`config.mk`:
```
export PLATFORM = ihp-sg13g2
export DESIGN_NAME = zld_xcb_flat
export DESIGN_NICKNAME = d
export VERILOG_FILES = /design/src/rtl/zld_xcb_pkg.sv /design/src/rtl/zld_xcb_if.sv /design/src/rtl/zld_xcb_dp.sv /design/src/rtl/zld_xcb_fsm.sv /design/src/rtl/zld_xcb.sv /design/src/flat_wrapper.sv
export SDC_FILE = /design/constraint.sdc
export NUM_CORES = 1
export LEC_CHECK = 0
export BUFFER_PORTS_ARGS = -buffer_cell sg13g2_buf_4
export CAP_MARGIN = 5
export CORE_AREA = 18 18 81 84
export DETAILED_ROUTE_END_ITERATION = 10
export DIE_AREA = 0 0 99 102
export GPL_TIMING_DRIVEN = 0
export PLACE_DENSITY = 0.73
export SLEW_MARGIN = 30
export SYNTH_ARGS = -nofsm -noshare
export SYNTH_HDL_FRONTEND = slang
export SYNTH_HIERARCHICAL = 1
export SYNTH_SLANG_ARGS = --single-unit
```
`constraint.sdc`:
```
create_clock -name clock -period 1.17 [get_ports clock]
set_input_delay 0.117 -clock clock [delete_from_list [all_inputs] [get_ports clock]]
set_output_delay 0.117 -clock clock [all_outputs]
set_load 0.02 [all_outputs]
```
`src/rtl/zld_xcb_pkg.sv`:
```
// Shared definitions for the zero run-length decoder: widths, token
// field positions and FSM state encoding.
package zld_xcb_pkg;

    // Decoded value width; a token is one bit wider.
    localparam int W = 7;

    // Token layout: bit W selects run (1) or literal (0);
    // bits W-1:0 carry the literal value or the zero-run count.
    localparam int TOK_RUN = W;

    typedef enum logic {
        S_PASS = 1'b0,  // accepting tokens
        S_ZERO = 1'b1   // emitting the remainder of a zero run
    } state_t;

endpackage

```
`src/rtl/zld_xcb_if.sv`:
```
// Token-in / value-out stream bundle for the zero run-length decoder.
//
// Handshake (d, v, b triple): a transfer happens on a rising clock edge
// when v=1 and b=0 in the same cycle. b is back-pressure (1 = cannot
// accept). The producer holds d stable while v=1 and b=1.
interface zld_xcb_if import zld_xcb_pkg::*; ();

    logic [W:0]   i_d;        // token in
    logic         i_v;        // token valid
    logic         i_b;        // back-pressure to upstream
    logic [W-1:0] o_d;        // decoded value
    logic         o_v;        // decoded value valid
    logic         o_b;        // back-pressure from downstream
    state_t       dbg_state;  // FSM state, for observation only

    modport slave (
        input  i_d, i_v, o_b,
        output i_b, o_d, o_v, dbg_state
    );

    modport master (
        output i_d, i_v, o_b,
        input  i_b, o_d, o_v, dbg_state
    );

endinterface

```
`src/rtl/zld_xcb_dp.sv`:
```
// Datapath: output holding register, remaining-zeros counter and the
// decode flags consumed by the FSM.
module zld_xcb_dp import zld_xcb_pkg::*; (
    input  logic         i_clk,
    input  logic         i_rst_n,
    input  logic [W:0]   i_d,
    input  logic         i_ld_lit,
    input  logic         i_ld_zero,
    input  logic         i_ld_rem,
    input  logic         i_dec_rem,
    input  logic         i_clr_v,
    output logic [W-1:0] o_d,
    output logic         o_v,
    output logic         o_f_tok_run,
    output logic         o_f_cnt_eq_0,
    output logic         o_f_cnt_eq_1,
    output logic         o_f_rem_eq_1
);

    logic [W-1:0] r_d;
    logic         r_v;
    logic [W-1:0] r_rem;
    logic [W-1:0] w_field;

    assign w_field      = i_d[W-1:0];
    assign o_f_tok_run  = i_d[TOK_RUN];
    assign o_f_cnt_eq_0 = (w_field == '0);
    assign o_f_cnt_eq_1 = (w_field == W'(1));
    assign o_f_rem_eq_1 = (r_rem == W'(1));
    assign o_d          = r_d;
    assign o_v          = r_v;

    // Output holding register: literal, zero, or drain to empty.
    always_ff @(posedge i_clk or negedge i_rst_n) begin
        if (!i_rst_n) begin
            r_d <= '0;
            r_v <= 1'b0;
        end else if (i_ld_lit) begin
            r_d <= w_field;
            r_v <= 1'b1;
        end else if (i_ld_zero) begin
            r_d <= '0;
            r_v <= 1'b1;
        end else if (i_clr_v) begin
            r_v <= 1'b0;
        end
    end

    // Zeros still to load after the one currently being loaded.
    always_ff @(posedge i_clk or negedge i_rst_n) begin
        if (!i_rst_n) begin
            r_rem <= '0;
        end else if (i_ld_rem) begin
            r_rem <= w_field - W'(1);
        end else if (i_dec_rem) begin
            r_rem <= r_rem - W'(1);
        end
    end

endmodule

```
`src/rtl/zld_xcb_fsm.sv`:
```
// Control FSM: owns the state, the upstream back-pressure and the
// datapath load/decrement enables.
module zld_xcb_fsm import zld_xcb_pkg::*; (
    input  logic   i_clk,
    input  logic   i_rst_n,
    input  logic   i_v,           // token valid
    input  logic   i_out_v,       // holding register full
    input  logic   i_out_b,       // downstream back-pressure
    input  logic   i_f_tok_run,   // token is a zero run
    input  logic   i_f_cnt_eq_0,  // token field == 0
    input  logic   i_f_cnt_eq_1,  // token field == 1
    input  logic   i_f_rem_eq_1,  // last zero of the run is next
    output logic   o_in_b,        // back-pressure to upstream
    output logic   o_ld_lit,      // load literal into holding register
    output logic   o_ld_zero,     // load a zero into holding register
    output logic   o_ld_rem,      // load rem with count-1
    output logic   o_dec_rem,     // decrement rem
    output logic   o_clr_v,       // holding register drained, nothing new
    output state_t o_state
);

    state_t r_state;
    state_t w_next;
    logic   w_can_load;

    // Holding register is empty or is being consumed this cycle.
    assign w_can_load = ~i_out_v | ~i_out_b;
    assign o_state    = r_state;

    // State register.
    always_ff @(posedge i_clk or negedge i_rst_n) begin
        if (!i_rst_n) begin
            r_state <= S_PASS;
        end else begin
            r_state <= w_next;
        end
    end

    // Next state and datapath enables; i_b never looks at i_v.
    always_comb begin
        w_next    = r_state;
        o_in_b    = 1'b1;
        o_ld_lit  = 1'b0;
        o_ld_zero = 1'b0;
        o_ld_rem  = 1'b0;
        o_dec_rem = 1'b0;
        o_clr_v   = 1'b0;
        case (r_state)
            S_PASS: begin
                o_in_b = ~w_can_load;
                if (w_can_load) begin
                    if (i_v) begin
                        if (!i_f_tok_run) begin
                            o_ld_lit = 1'b1;
                        end else if (i_f_cnt_eq_0) begin
                            // Reserved count: swallow the token silently.
                            o_clr_v = 1'b1;
                        end else if (i_f_cnt_eq_1) begin
                            o_ld_zero = 1'b1;
                        end else begin
                            o_ld_zero = 1'b1;
                            o_ld_rem  = 1'b1;
                            w_next    = S_ZERO;
                        end
                    end else begin
                        o_clr_v = 1'b1;
                    end
                end
            end
            S_ZERO: begin
                if (w_can_load) begin
                    o_ld_zero = 1'b1;
                    o_dec_rem = 1'b1;
                    if (i_f_rem_eq_1) begin
                        w_next = S_PASS;
                    end
                end
            end
            default: begin
                w_next = S_PASS;
            end
        endcase
    end

endmodule

```
`src/rtl/zld_xcb.sv`:
```
// Zero run-length decoder top: expands literal and zero-run tokens into
// a registered stream of W-bit values.
module zld_xcb import zld_xcb_pkg::*; (
    input  logic clock,
    input  logic reset,   // asynchronous, active low
    zld_xcb_if.slave bus
);

    logic w_ld_lit;
    logic w_ld_zero;
    logic w_ld_rem;
    logic w_dec_rem;
    logic w_clr_v;
    logic w_f_tok_run;
    logic w_f_cnt_eq_0;
    logic w_f_cnt_eq_1;
    logic w_f_rem_eq_1;
    logic w_o_v;

    assign bus.o_v = w_o_v;

    zld_xcb_fsm u_fsm (
        .i_clk        (clock),
        .i_rst_n      (reset),
        .i_v          (bus.i_v),
        .i_out_v      (w_o_v),
        .i_out_b      (bus.o_b),
        .i_f_tok_run  (w_f_tok_run),
        .i_f_cnt_eq_0 (w_f_cnt_eq_0),
        .i_f_cnt_eq_1 (w_f_cnt_eq_1),
        .i_f_rem_eq_1 (w_f_rem_eq_1),
        .o_in_b       (bus.i_b),
        .o_ld_lit     (w_ld_lit),
        .o_ld_zero    (w_ld_zero),
        .o_ld_rem     (w_ld_rem),
        .o_dec_rem    (w_dec_rem),
        .o_clr_v      (w_clr_v),
        .o_state      (bus.dbg_state)
    );

    zld_xcb_dp u_dp (
        .i_clk        (clock),
        .i_rst_n      (reset),
        .i_d          (bus.i_d),
        .i_ld_lit     (w_ld_lit),
        .i_ld_zero    (w_ld_zero),
        .i_ld_rem     (w_ld_rem),
        .i_dec_rem    (w_dec_rem),
        .i_clr_v      (w_clr_v),
        .o_d          (bus.o_d),
        .o_v          (w_o_v),
        .o_f_tok_run  (w_f_tok_run),
        .o_f_cnt_eq_0 (w_f_cnt_eq_0),
        .o_f_cnt_eq_1 (w_f_cnt_eq_1),
        .o_f_rem_eq_1 (w_f_rem_eq_1)
    );

endmodule

```
`src/flat_wrapper.sv`:
```
// flat-port wrapper written by rule: the top's interface ports become plain ports
module zld_xcb_flat import zld_xcb_pkg::*;
  (clock, reset, bus_i_d, bus_i_v, bus_o_b, bus_i_b, bus_o_d, bus_o_v, bus_dbg_state);
  zld_xcb_if bus_i ();
  input  logic clock;
  input  logic reset;
  input wire logic [$bits(bus_i.i_d)-1:0] bus_i_d;
  input wire logic [$bits(bus_i.i_v)-1:0] bus_i_v;
  input wire logic [$bits(bus_i.o_b)-1:0] bus_o_b;
  output wire logic [$bits(bus_i.i_b)-1:0] bus_i_b;
  output wire logic [$bits(bus_i.o_d)-1:0] bus_o_d;
  output wire logic [$bits(bus_i.o_v)-1:0] bus_o_v;
  output wire logic [$bits(bus_i.dbg_state)-1:0] bus_dbg_state;
  assign bus_i.i_d = bus_i_d;
  assign bus_i.i_v = bus_i_v;
  assign bus_i.o_b = bus_o_b;
  assign bus_i_b = bus_i.i_b;
  assign bus_o_d = bus_i.o_d;
  assign bus_o_v = bus_i.o_v;
  assign bus_dbg_state = bus_i.dbg_state;
  zld_xcb u_core (.clock(clock), .reset(reset), .bus(bus_i));
endmodule
```
# Word level (Yosys, flattened, before mapping)
# Cells that the tools add are included.
# op_classes
add_sub_neg,2
n_div,0
multipliers,0
shifts,0
n_mux,33
order_cmp,0
n_bitwise,5
n_eq_ne,2
reduce_logical,4
# op_table
operator,n
two-way mux 7 bit,4
two-way mux 1 bit,27
equality test 7 x 1 -> 1 bit (second input constant),2
subtractor 7 x 1 -> 7 bit (second input constant),2
logical NOT 7 bit,1
NOT 1 bit,4
one-hot mux 1 bit (2 select lines),2
nonzero test 2 bit,2
nonzero test 3 bit,1
bitwise OR 1 bit,1
# totals
word_cells,50
ff_bits,16
mem_bits_ro,0
output_inout_bits,10
inputBits,12
mem_bits_rw,0
mem_count,0
latch_bits,0

# Logic depth before layout (Yosys ltp)
# Gate-level depths: netlist (run 1).
# logic_depth
ltp_word,9
mapped_depth,8
depth_no_buf,8

# By module
# The synthesis (run 1) kept the hierarchy.
# by_module_without_submodules
mod,instances,seq_area_each_um2,cells_each,area_per_inst_um2
zld_xcb_dp,1,734.8,80,1405.9
zld_xcb_fsm,1,49.0,14,174.1

# Worst setup path before layout (run 1)
# OpenSTA, ideal clock, no wires.
# synth_path
path_type,reg2reg
from,"register u_core.u_dp.r_v, in the netlist u_core/u_dp/o_v"
to,register u_core.u_dp.r_rem[6]
path_buffers,1
arrival_ns,0.930
stages_incl_launch_ff,5
path_slack_ns,0.118
setup_time_ns,0.122
period_less_slack_ns,1.052
required_time_ns,1.048
cell_sequence,dfrbpq_1 -> a21o_2 -> nor3_2 -> buf_1 -> mux2_1
# synth_between
elab_chain_len,5
word_cells_on_any_way,8
cone_classes,5 x mux; 2 x bitwise; 1 x reduce/logical
# synth_rtl
item,line,text
start: declaration,zld_xcb_dp.sv:21,logic r_v;
start signal: assignment,zld_xcb_dp.sv:37,r_v <= 1'b0;
start signal: assignment,zld_xcb_dp.sv:40,r_v <= 1'b1;
start signal: assignment,zld_xcb_dp.sv:43,r_v <= 1'b1;
NOT 1 bit (*),zld_xcb_fsm.sv:27,assign w_can_load = ~i_out_v | ~i_out_b;
bitwise OR 1 bit (*),zld_xcb_fsm.sv:27,
two-way mux 1 bit (*),zld_xcb_fsm.sv:51,if (w_can_load) begin
two-way mux 1 bit (*),zld_xcb_fsm.sv:48,case (r_state)
named net u_core.w_ld_rem,zld_xcb.sv:11,logic w_ld_rem;
two-way mux 7 bit / nonzero test 2 bit (equally long branches),--,
end signal: assignment,zld_xcb_dp.sv:54,r_rem <= w_field - W'(1);
end signal: assignment,zld_xcb_dp.sv:56,r_rem <= r_rem - W'(1);
end: declaration,zld_xcb_dp.sv:22,logic [W-1:0] r_rem;
# The timed path passes the listed nets; every way through them passes the cells marked *.
# A chain may end at the register's enable or synchronous reset.

# Worst setup path after layout (run 1)
# Same ends and word-level chain as after synthesis.

==> results of run 1 <==
through the flow:
stage,cells,util,setup slack (ns),setup TNS [ns]
after CTS,122,0.483,0.0144,0
after global routing,122,0.487,0.0304,0
after floorplan,94,-,0.118,0
after global placement,114,0.467,-0.0424,-0.0424
after detailed placement,117,0.472,-0.112,-0.333
final,122,0.487,0.109,0
cell usage in the layout, fill, tap and decap left out, drive strengths merged:
master,synthesis,routed
buf,3,31
dfrbpq,16,16
inv,12,12
o21ai,9,9
a22oi,8,8
nor3,7,7
nor2b,5,5
nand2,4,4
xor2,4,4
xnor2,4,4
nor4,4,4
a21oi,3,3
nand2b,3,3
nor2,3,3
mux2,2,2
or2,2,2
a21o,2,2
or4,1,1
nand3b,1,1
and2,1,1
final cells by class:
cell class | instances | area [um^2]
Buffer | 3 | 23.6
Clock buffer | 5 | 45.4
Fill cell | 231 | 2060
Inverter | 12 | 65.3
Multi-Input combinational cell | 63 | 720
Sequential cell | 16 | 784
Timing Repair Buffer | 23 | 314
registers in the layout, summed over array words and instances (netlist names):
name and cells:
u_core/u_dp/o_d 7, u_core/u_dp/r_rem 7, u_core/u_dp/o_v 1, u_core/u_fsm/o_state 1
power by group through the flow:
stage	clock, uW	combinational, uW	sequential [uW]
CTS	202	442	1050
floorplan	0	271	1060
detailed placement	0	441	1060
global route	224	493	1070
finish	195	440	1050
global placement	0	426	1050
what timing repair did:
action / 4_1_cts / 5_1_grt
resized for setup: 0 / 3
hold buffers: 0 / 0
endpoints found under the setup margin: 0 / 6
tightest hold or removal path: cells and delay by family:
family / cells / cell delay [ns]
buffers and inverters: 2 / 0.10
AOI/OAI and AO/OA: 1 / 0.08
cell families after synthesis:
| family | share of synthesized area |
|---|---|
| xor+xnor | 0.0735 |
| compound gates | 0.141 |
| buf+inv | 0.0551 |
| simple gates | 0.211 |
| mux | 0.0230 |
| flops | 0.496 |
layer usage:
| layer | share of wire | wire length [um] |
|---|---|---|
| Metal2 | 0.56 | 1600 |
| Metal3 | 0.42 | 1200 |
| Metal4 | 0.018 | 52 |
| Metal5 | 0 | 0 |
worst paths after layout:
kind                                               endpoint  slack [ns]                            from  depth (start not counted)
min reg2reg                  u_core/u_dp/o_d[4]$_DFFE_PN0P_        0.32  u_core/u_dp/o_d[4]$_DFFE_PN0P_                          2
max in group asynchronous  u_core/u_dp/r_rem[0]$_DFFE_PN0P_        0.77                           reset                          2
max                        u_core/u_dp/r_rem[6]$_DFFE_PN0P_        0.11     u_core/u_dp/o_v$_DFFE_PN0P_                          5
min                          u_core/u_dp/o_d[4]$_DFFE_PN0P_        0.15                      bus_i_d[4]                          3
min in group asynchronous       u_core/u_dp/o_v$_DFFE_PN0P_        0.37                           reset                          2
max reg2reg                u_core/u_dp/r_rem[6]$_DFFE_PN0P_        0.11     u_core/u_dp/o_v$_DFFE_PN0P_                          5
synth_stat cells (all sizes together):
cell type  instances
nor2               3
xor2               4
or2                2
or4                1
a21o               2
mux2               2
a22oi              8
o21ai              9
nor2b              5
nand3b             1
xnor2              4
nor3               7
a21oi              3
dfrbpq            16
inv               12
and2               1
nand2b             3
nor4               4
nand2              4
buf                3
==> metrics, run 1 <==
Synth Register Bits 16; switching power 414 uW; Power, Total 1690 uW; critical setup path kind register to register; min cycle time layout 1.06 ns; maximum clock insertion buffer count 2; wire per inst 23.4 um; Seq pwr share 0.624; Seq/Total Area, Yosys 0.496; max cap viols 0; Max Slew Vio Count 0; port bufs 20; GP Congestion 0.554; share of cells above drive strength 1 0.295; routing usage on Metal2 0.115; Synth Net Count 106; # IOs 22; Rows 17; Worst-Margin Slew 0.227 ns; cell mode on critical path buf_2; pins over their fanout limit 0; Routed Wire Length 2.85 mm; Slew headroom 0.909; Starting Density 0.394; hold crit path type input port to register; final cycle utilization of the critical path 0.907; Metal3 track demand over resource 0.0673; status finished, final reports clean; Cell variety after synth 26; Worst setup EP type register; antenna violations before repair 0; worst-path cell chain a21o_2 > nor3_2 > buf_2 > buf_2 > mux2_1; die height 102 um; gr usage total 0.0443; Worst-Skew Late Latency 0.18 ns; Final Setup Violations 0; die width 99 um; Int Pwr 1280 uW; clock-pin slew on the worst setup and hold paths 0.05 ns; yosys warns 6; Area after DPL 1890 um^2; CTS tree done; Core Area 4010 um^2; total CTS buffers 5; Syn Inst Count 94; CTS root buffer buf_2; Comb pwr share 0.260; nets@finish 136; synth top area cells dfrbpq_1, a22oi_1, o21ai_1; Lkg Pwr 0.141 uW; peak supply drop 3.10 mV; n_taps 0; detailed placement HPWL 2.36 mm; Via density 5.89; drt initial violations 23; highest-delay cell along the critical path dfrbpq_1; GR Util Metal4 0; gr ovfl total 0; RSZ-0062 raised after global routing false; Final ANT Viol Nets 0; crit start category register; crit path max fanout 8; Yosys top cell by area dfrbpq_1; Critical Path Max Stage Delay 0.21 ns; vias in the first global route 733; CP Buf/Inv Count 2; Cell Area, Synth 1580 um^2; routed vias 719; largest net degree at the start of global routing 9; f_max 0.942 GHz; ant diodes 0; Pre-Repair DR Iteration Count 4; Worst EP required 1.24 ns; post-synth top area share 0.496; sw frac 0.245; cell family with most CP delay buffers and inverters; pwr dens 865 nW/um^2; global-route wire length before repair 4.69 mm; DR DRC count 0; H-Tree Depth 2; Setup Buffers After CTS 0; CP Data Arrival Time 1.13 ns; Final Instance Area 1950 um^2; Final Hold Vio Count 0; Syn Area/Cell 16.8 um^2; skew final 0.00672 ns; clock sinks 16; layer with the highest usage Metal2; Clk network pwr share 0.115; Layout area overhead 23.5%; Min Hold Slack 0.151 ns; full die area 10,100 um^2
Note: power is estimated with default switching activity, not from simulation.
==> inputs of run 2 (changes only) <==
Settings changed: REMOVE_ABC_BUFFERS set to 1.
==> metrics, run 2 (same netlist as run 1, synthesis figures left out) <==
Via density 6.04 (+2.5%); nets@finish 135 (-0.74%); pins over their fanout limit 0 (unchanged); skew final 0.00354 ns (-0.00318 ns); hold buffer count at CTS 0 (unchanged); DP Worst Slack -0.0843 ns (+0.0272 ns); antenna violations before repair 0 (unchanged); final cycle utilization of the critical path 0.910 (+0.00341); CTS root buffer buf_2; Core Area 4010 um^2 (unchanged); GP Congestion 0.530 (-4.3%); Util after Layout 0.485 (-0.00181); setup_tns 0 ns (unchanged); Worst EP required 1.24 ns (about the same); DR DRC count 0 (unchanged); wire per inst 24.1 um (+3.1%); Slew headroom 0.887 (-0.0225); Setup Buffers After CTS 0 (unchanged); Lkg Pwr 0.139 uW (-1.7%); crit start category register; max cap viols 0 (unchanged); Final ANT Viol Nets 0 (unchanged); Final Setup Violations 0 (unchanged); Routed Wire Length 2.92 mm (+2.2%); routed vias 731 (+1.7%); f_max 0.939 GHz (-0.37%); global-route wire length before repair 4.66 mm (-0.77%); Layout area overhead 23.1%; Pre-Repair DR Iteration Count 4 (unchanged); die width 99 um (unchanged); total CTS buffers 5 (unchanged); Worst-Margin Slew 0.284 ns (+0.0564 ns); die height 102 um (unchanged); most frequent cells in the layout buf_4, dfrbpq_1, inv_1, o21ai_1, a22oi_1; crit path max fanout 8 (unchanged); Final Instance Area 1950 um^2 (-0.37%); peak supply drop 3.42 mV (+10%); RSZ-0062 raised after global routing false; Worst setup EP type register; largest net degree at the start of global routing 9 (unchanged); gr ovfl total 0 (unchanged); # IOs 22 (unchanged); maximum clock insertion buffer count 2 (unchanged); Rows 17 (unchanged); CTS tree done; hold crit path type input port to register; H-Tree Depth 2 (unchanged); Worst-Skew Late Latency 0.18 ns (about the same); fin worst setup slack 0.105 ns (-0.00399 ns); vias in the first global route 741 (+1.1%); most common cell after layout, fill and taps aside buf_4; Starting Density 0.394 (unchanged); port bufs 21 (+5.0%); drt initial violations 45 (+96%); clock sinks 16 (unchanged); critical setup path kind register to register; min cycle time layout 1.07 ns (+0.00398 ns); CP Data Arrival Time 1.13 ns (about the same); full die area 10,100 um^2 (unchanged); Area after DPL 1890 um^2 (unchanged); detailed placement HPWL 2.36 mm (about the same); clock-pin slew on the worst setup and hold paths 0.05 ns (about the same); gr usage total 0.0432 (-0.00115); Final Hold Vio Count 0 (unchanged); status finished, final reports clean; n_taps 0 (unchanged); share of cells above drive strength 1 0.289 (-0.00583); ant diodes 0 (unchanged); pwr dens 865 nW/um^2 (about the same); Max Slew Vio Count 0 (unchanged)
## run 2: cell types whose count changed in the layout (fill, tap and decap cells not counted)
| cell | change |
|---|---|
| nor4_2 | -1 |
| buf_2 | -2 |
| nor3_1 | -1 |
| nor3_2 | +1 |
| buf_4 | +1 |
| nor4_1 | +1 |
## run 2: path summary, 6_finish.rpt
| check | endpoint | cells after the start | slack (ns) | startpoint |
|---|---|---|---|---|
| worst max-delay path | u_core/u_dp/o_d[5]$_DFFE_PN0P_ | 5 | 0.10 | u_core/u_dp/o_v$_DFFE_PN0P_ |
| worst min-delay path | u_core/u_dp/o_d[5]$_DFFE_PN0P_ | 3 | 0.16 | bus_i_d[5] |
| worst max register to register | u_core/u_dp/o_d[5]$_DFFE_PN0P_ | 5 | 0.10 | u_core/u_dp/o_v$_DFFE_PN0P_ |
| worst min register to register | u_core/u_dp/o_d[6]$_DFFE_PN0P_ | 2 | 0.32 | u_core/u_dp/o_d[6]$_DFFE_PN0P_ |
| max in group asynchronous | u_core/u_dp/r_rem[3]$_DFFE_PN0P_ | 2 | 0.77 | reset |
| min in group asynchronous | u_core/u_dp/o_v$_DFFE_PN0P_ | 2 | 0.36 | reset |
## run 2: layout make-up
cell class	instances	area, um^2
multi-input cells	63	717
inverters	12	65.3
flip-flops and latches	16	784
repair buffers	25	334
clock buffers	5	45.4
fillers	239	2060
## run 2: stage by stage
stage | std cells | power (uW) | hold slack [ns]
finish | 121 | 1680 | 0.155
global placement | 112 | 1470 | 0.303
global route | 121 | 1770 | 0.132
detailed placement | 116 | 1500 | 0.311
CTS | 121 | 1690 | 0.139
floorplan | 91 | 1330 | 0.214
## run 2: metal layers
| layer | track usage | wire [um] | vias to the layer above |
|---|---|---|---|
| Metal5 | 0 | 0 | - |
| Metal4 | 0 | 34 | 0 |
| Metal1 | - | - | 390 |
| Metal2 | 0.116 | 1700 | 335 |
| Metal3 | 0.0624 | 1190 | 6 |
## run 2: power breakdown
part	total [uW]	switching (uW)	internal [uW]
sequential	1050	89.1	960
clock	195	110	84.2
combinational	439	208	230
total	1680	408	1270
## run 2: timing repair
action / CTS / global route
gates resized for setup: 1 / 0
endpoints found under the setup margin: 8 / 0
endpoints found under the hold margin: 0 / 0
## run 2: critical path, stage by stage, from the launching register on
cell and delay (ns):
dfrbpq_1 0.21, a21o_2 0.17, nor3_2 0.24, nor2_2 0.17, a22oi_1 0.11, inv_1 0.04
==> inputs of run 3 (changes only) <==
Settings changed: CORE_AREA 18 18 81 84 to 22 22 85 88, DIE_AREA 0 0 99 102 to 0 0 107 110.
==> metrics, run 3 (same netlist as run 1, synthesis figures left out) <==
Final Hold Vio Count 0 (unchanged); share of cells above drive strength 1 0.295 (+0.00583); min cycle time layout 1.04 ns (-0.0229 ns); most common cell after layout, fill and taps aside buf_4; most frequent cells in the layout buf_4, dfrbpq_1, inv_1, o21ai_1, a22oi_1; Final Setup Violations 0 (unchanged); setup_tns 0 ns (unchanged); detailed placement HPWL 2.39 mm (+1.3%); # IOs 22 (unchanged); R2R Setup Slk 0.13 ns (+0.02 ns); ant diodes 0 (unchanged); H-Tree Depth 2 (unchanged); RR Endpoint u_core/u_dp/r_rem[5]$_DFFE_PN0P_; DR DRC count 0 (unchanged); pins over their fanout limit 0 (unchanged); Worst EP required 1.24 ns (about the same); Power, Total 1680 uW (+0.11%); Final Instance Area 1950 um^2 (+0.47%); Worst setup EP type register; Area after DPL 1890 um^2 (unchanged); port bufs 21 (unchanged); maximum clock insertion buffer count 2 (unchanged); die width 107 um (+8.1%); clock sinks 16 (unchanged); gr ovfl total 0 (unchanged); full die area 11,800 um^2 (+17%); largest net degree at the start of global routing 9 (unchanged); R2R depth 6 (+1); total CTS buffers 5 (unchanged); register area 784 um^2 (unchanged); Pre-Repair DR Iteration Count 4 (unchanged); Starting Density 0.391 (-0.00301); skew final 0.00375 ns (+0.000214 ns); hold crit path type input port to register; f_max 0.959 GHz (+2.2%); Layout area overhead 23.7%; Rows 17 (unchanged); Worst-Skew Late Latency 0.18 ns (about the same); pwr dens 862 nW/um^2 (-0.35%); peak supply drop 4.44 mV (+30%); Lkg Pwr 0.139 uW (+0.14%); drt initial violations 34 (-24%); global-route wire length before repair 4.67 mm (+0.30%); Min-Delay Endpoint u_core/u_dp/o_d[5]$_DFFE_PN0P_; multi-input combinational cell area 717 um^2 (unchanged); CP Data Arrival Time 1.11 ns (-0.02 ns); crit path max fanout 7 (-1); Max Slew Vio Count 0 (unchanged); R2R Path Start u_core/u_dp/o_v$_DFFE_PN0P_; Worst-Margin Slew 0.222 ns (-0.0619 ns); CTS tree done; critical setup path kind register to register; hold_sp bus_i_d[5]; GP Congestion 0.487 (-8.0%); Via density 6.01 (-0.55%); Routed Wire Length 2.93 mm (+0.55%); Hold Path Depth 3 (unchanged); n_taps 0 (unchanged); die height 110 um (+7.8%); wire per inst 24.0 um (-0.28%); RSZ-0062 raised after global routing false; max cap viols 0 (unchanged); final cycle utilization of the critical path 0.891 (-0.0196); Final ANT Viol Nets 0 (unchanged); clock-pin slew on the worst setup and hold paths 0.05 ns (about the same); Filler cells 252 (+5.4%); crit start category register; Core Area 4040 um^2 (+0.77%); routed vias 733 (+0.27%); nets@finish 136 (+0.74%); gr usage total 0.0384 (-0.00481); Slew headroom 0.912 (+0.0247); CTS root buffer buf_2; antenna violations before repair 0 (unchanged); status finished, final reports clean; hold buffer count at CTS 0 (unchanged); vias in the first global route 767 (+3.5%)
==> run 3: layer usage <==
metal	track usage	vias up	share of wire	routed length, um
Metal1	-	389	-	-
Metal2	0.114	337	0.65	1920
Metal3	0.0471	7	0.34	999
Metal4	0	0	0.0055	16
Metal5	0	-	0	0
==> run 3: layout make-up <==
type / instances / area share
inverter: 12 / 0.0334
clock buffer: 5 / 0.0232
sequential: 16 / 0.401
timing repair buffer: 26 / 0.175
multi-input combinational: 63 / 0.367
==> run 3: how the worst max path moves through the flow <==
stage | startpoint | to | cells past startpoint
2_1_floorplan | u_core/u_dp/o_v$_DFFE_PN0P_ | u_core/u_dp/o_d[0]$_DFFE_PN0P_ | 5
3_3_place_gp | u_core/u_dp/o_v$_DFFE_PN0P_ | u_core/u_dp/o_d[5]$_DFFE_PN0P_ | 5
3_5_place_dp | u_core/u_dp/o_v$_DFFE_PN0P_ | u_core/u_dp/o_d[1]$_DFFE_PN0P_ | 5
5_1_grt | u_core/u_dp/o_v$_DFFE_PN0P_ | u_core/u_dp/r_rem[5]$_DFFE_PN0P_ | 6
6_report | u_core/u_dp/o_v$_DFFE_PN0P_ | u_core/u_dp/r_rem[5]$_DFFE_PN0P_ | 6
4_1_cts | u_core/u_dp/o_v$_DFFE_PN0P_ | u_core/u_dp/o_d[1]$_DFFE_PN0P_ | 5
==> run 3: critical path, stage by stage (launching register included) <==
cell and delay, ns:
dfrbpq_1 0.22, nand2_1 0.06, and2_1 0.11, nand2b_2 0.12, nor4_1 0.17, xor2_1 0.15, mux2_1 0.11
==> run 3: timing repair <==
action,in CTS,in global routing
resized for setup,1,0
setup buffers,0,1
pin swaps,0,1
setup endpoints to repair,8,5
endpoints found under the hold margin,0,0
==> run 3: metrics by stage <==
step | utilization | cells | hold WS (ns) | worst slack, ns
final | 0.484 | 122 | 0.140 | 0.128
after global routing | 0.484 | 122 | 0.127 | 0.0439
after CTS | 0.481 | 121 | 0.133 | 0.0705
after detailed placement | 0.468 | 116 | 0.310 | -0.168
after global placement | 0.461 | 112 | 0.304 | -0.116
after floorplan | - | 91 | 0.214 | 0.0229
==> run 3: power breakdown <==
group          internal, uW  total [uW]  switching [uW]
sequential              960        1050            87.5
combinational           232         439             208
clock                  84.3         198             113
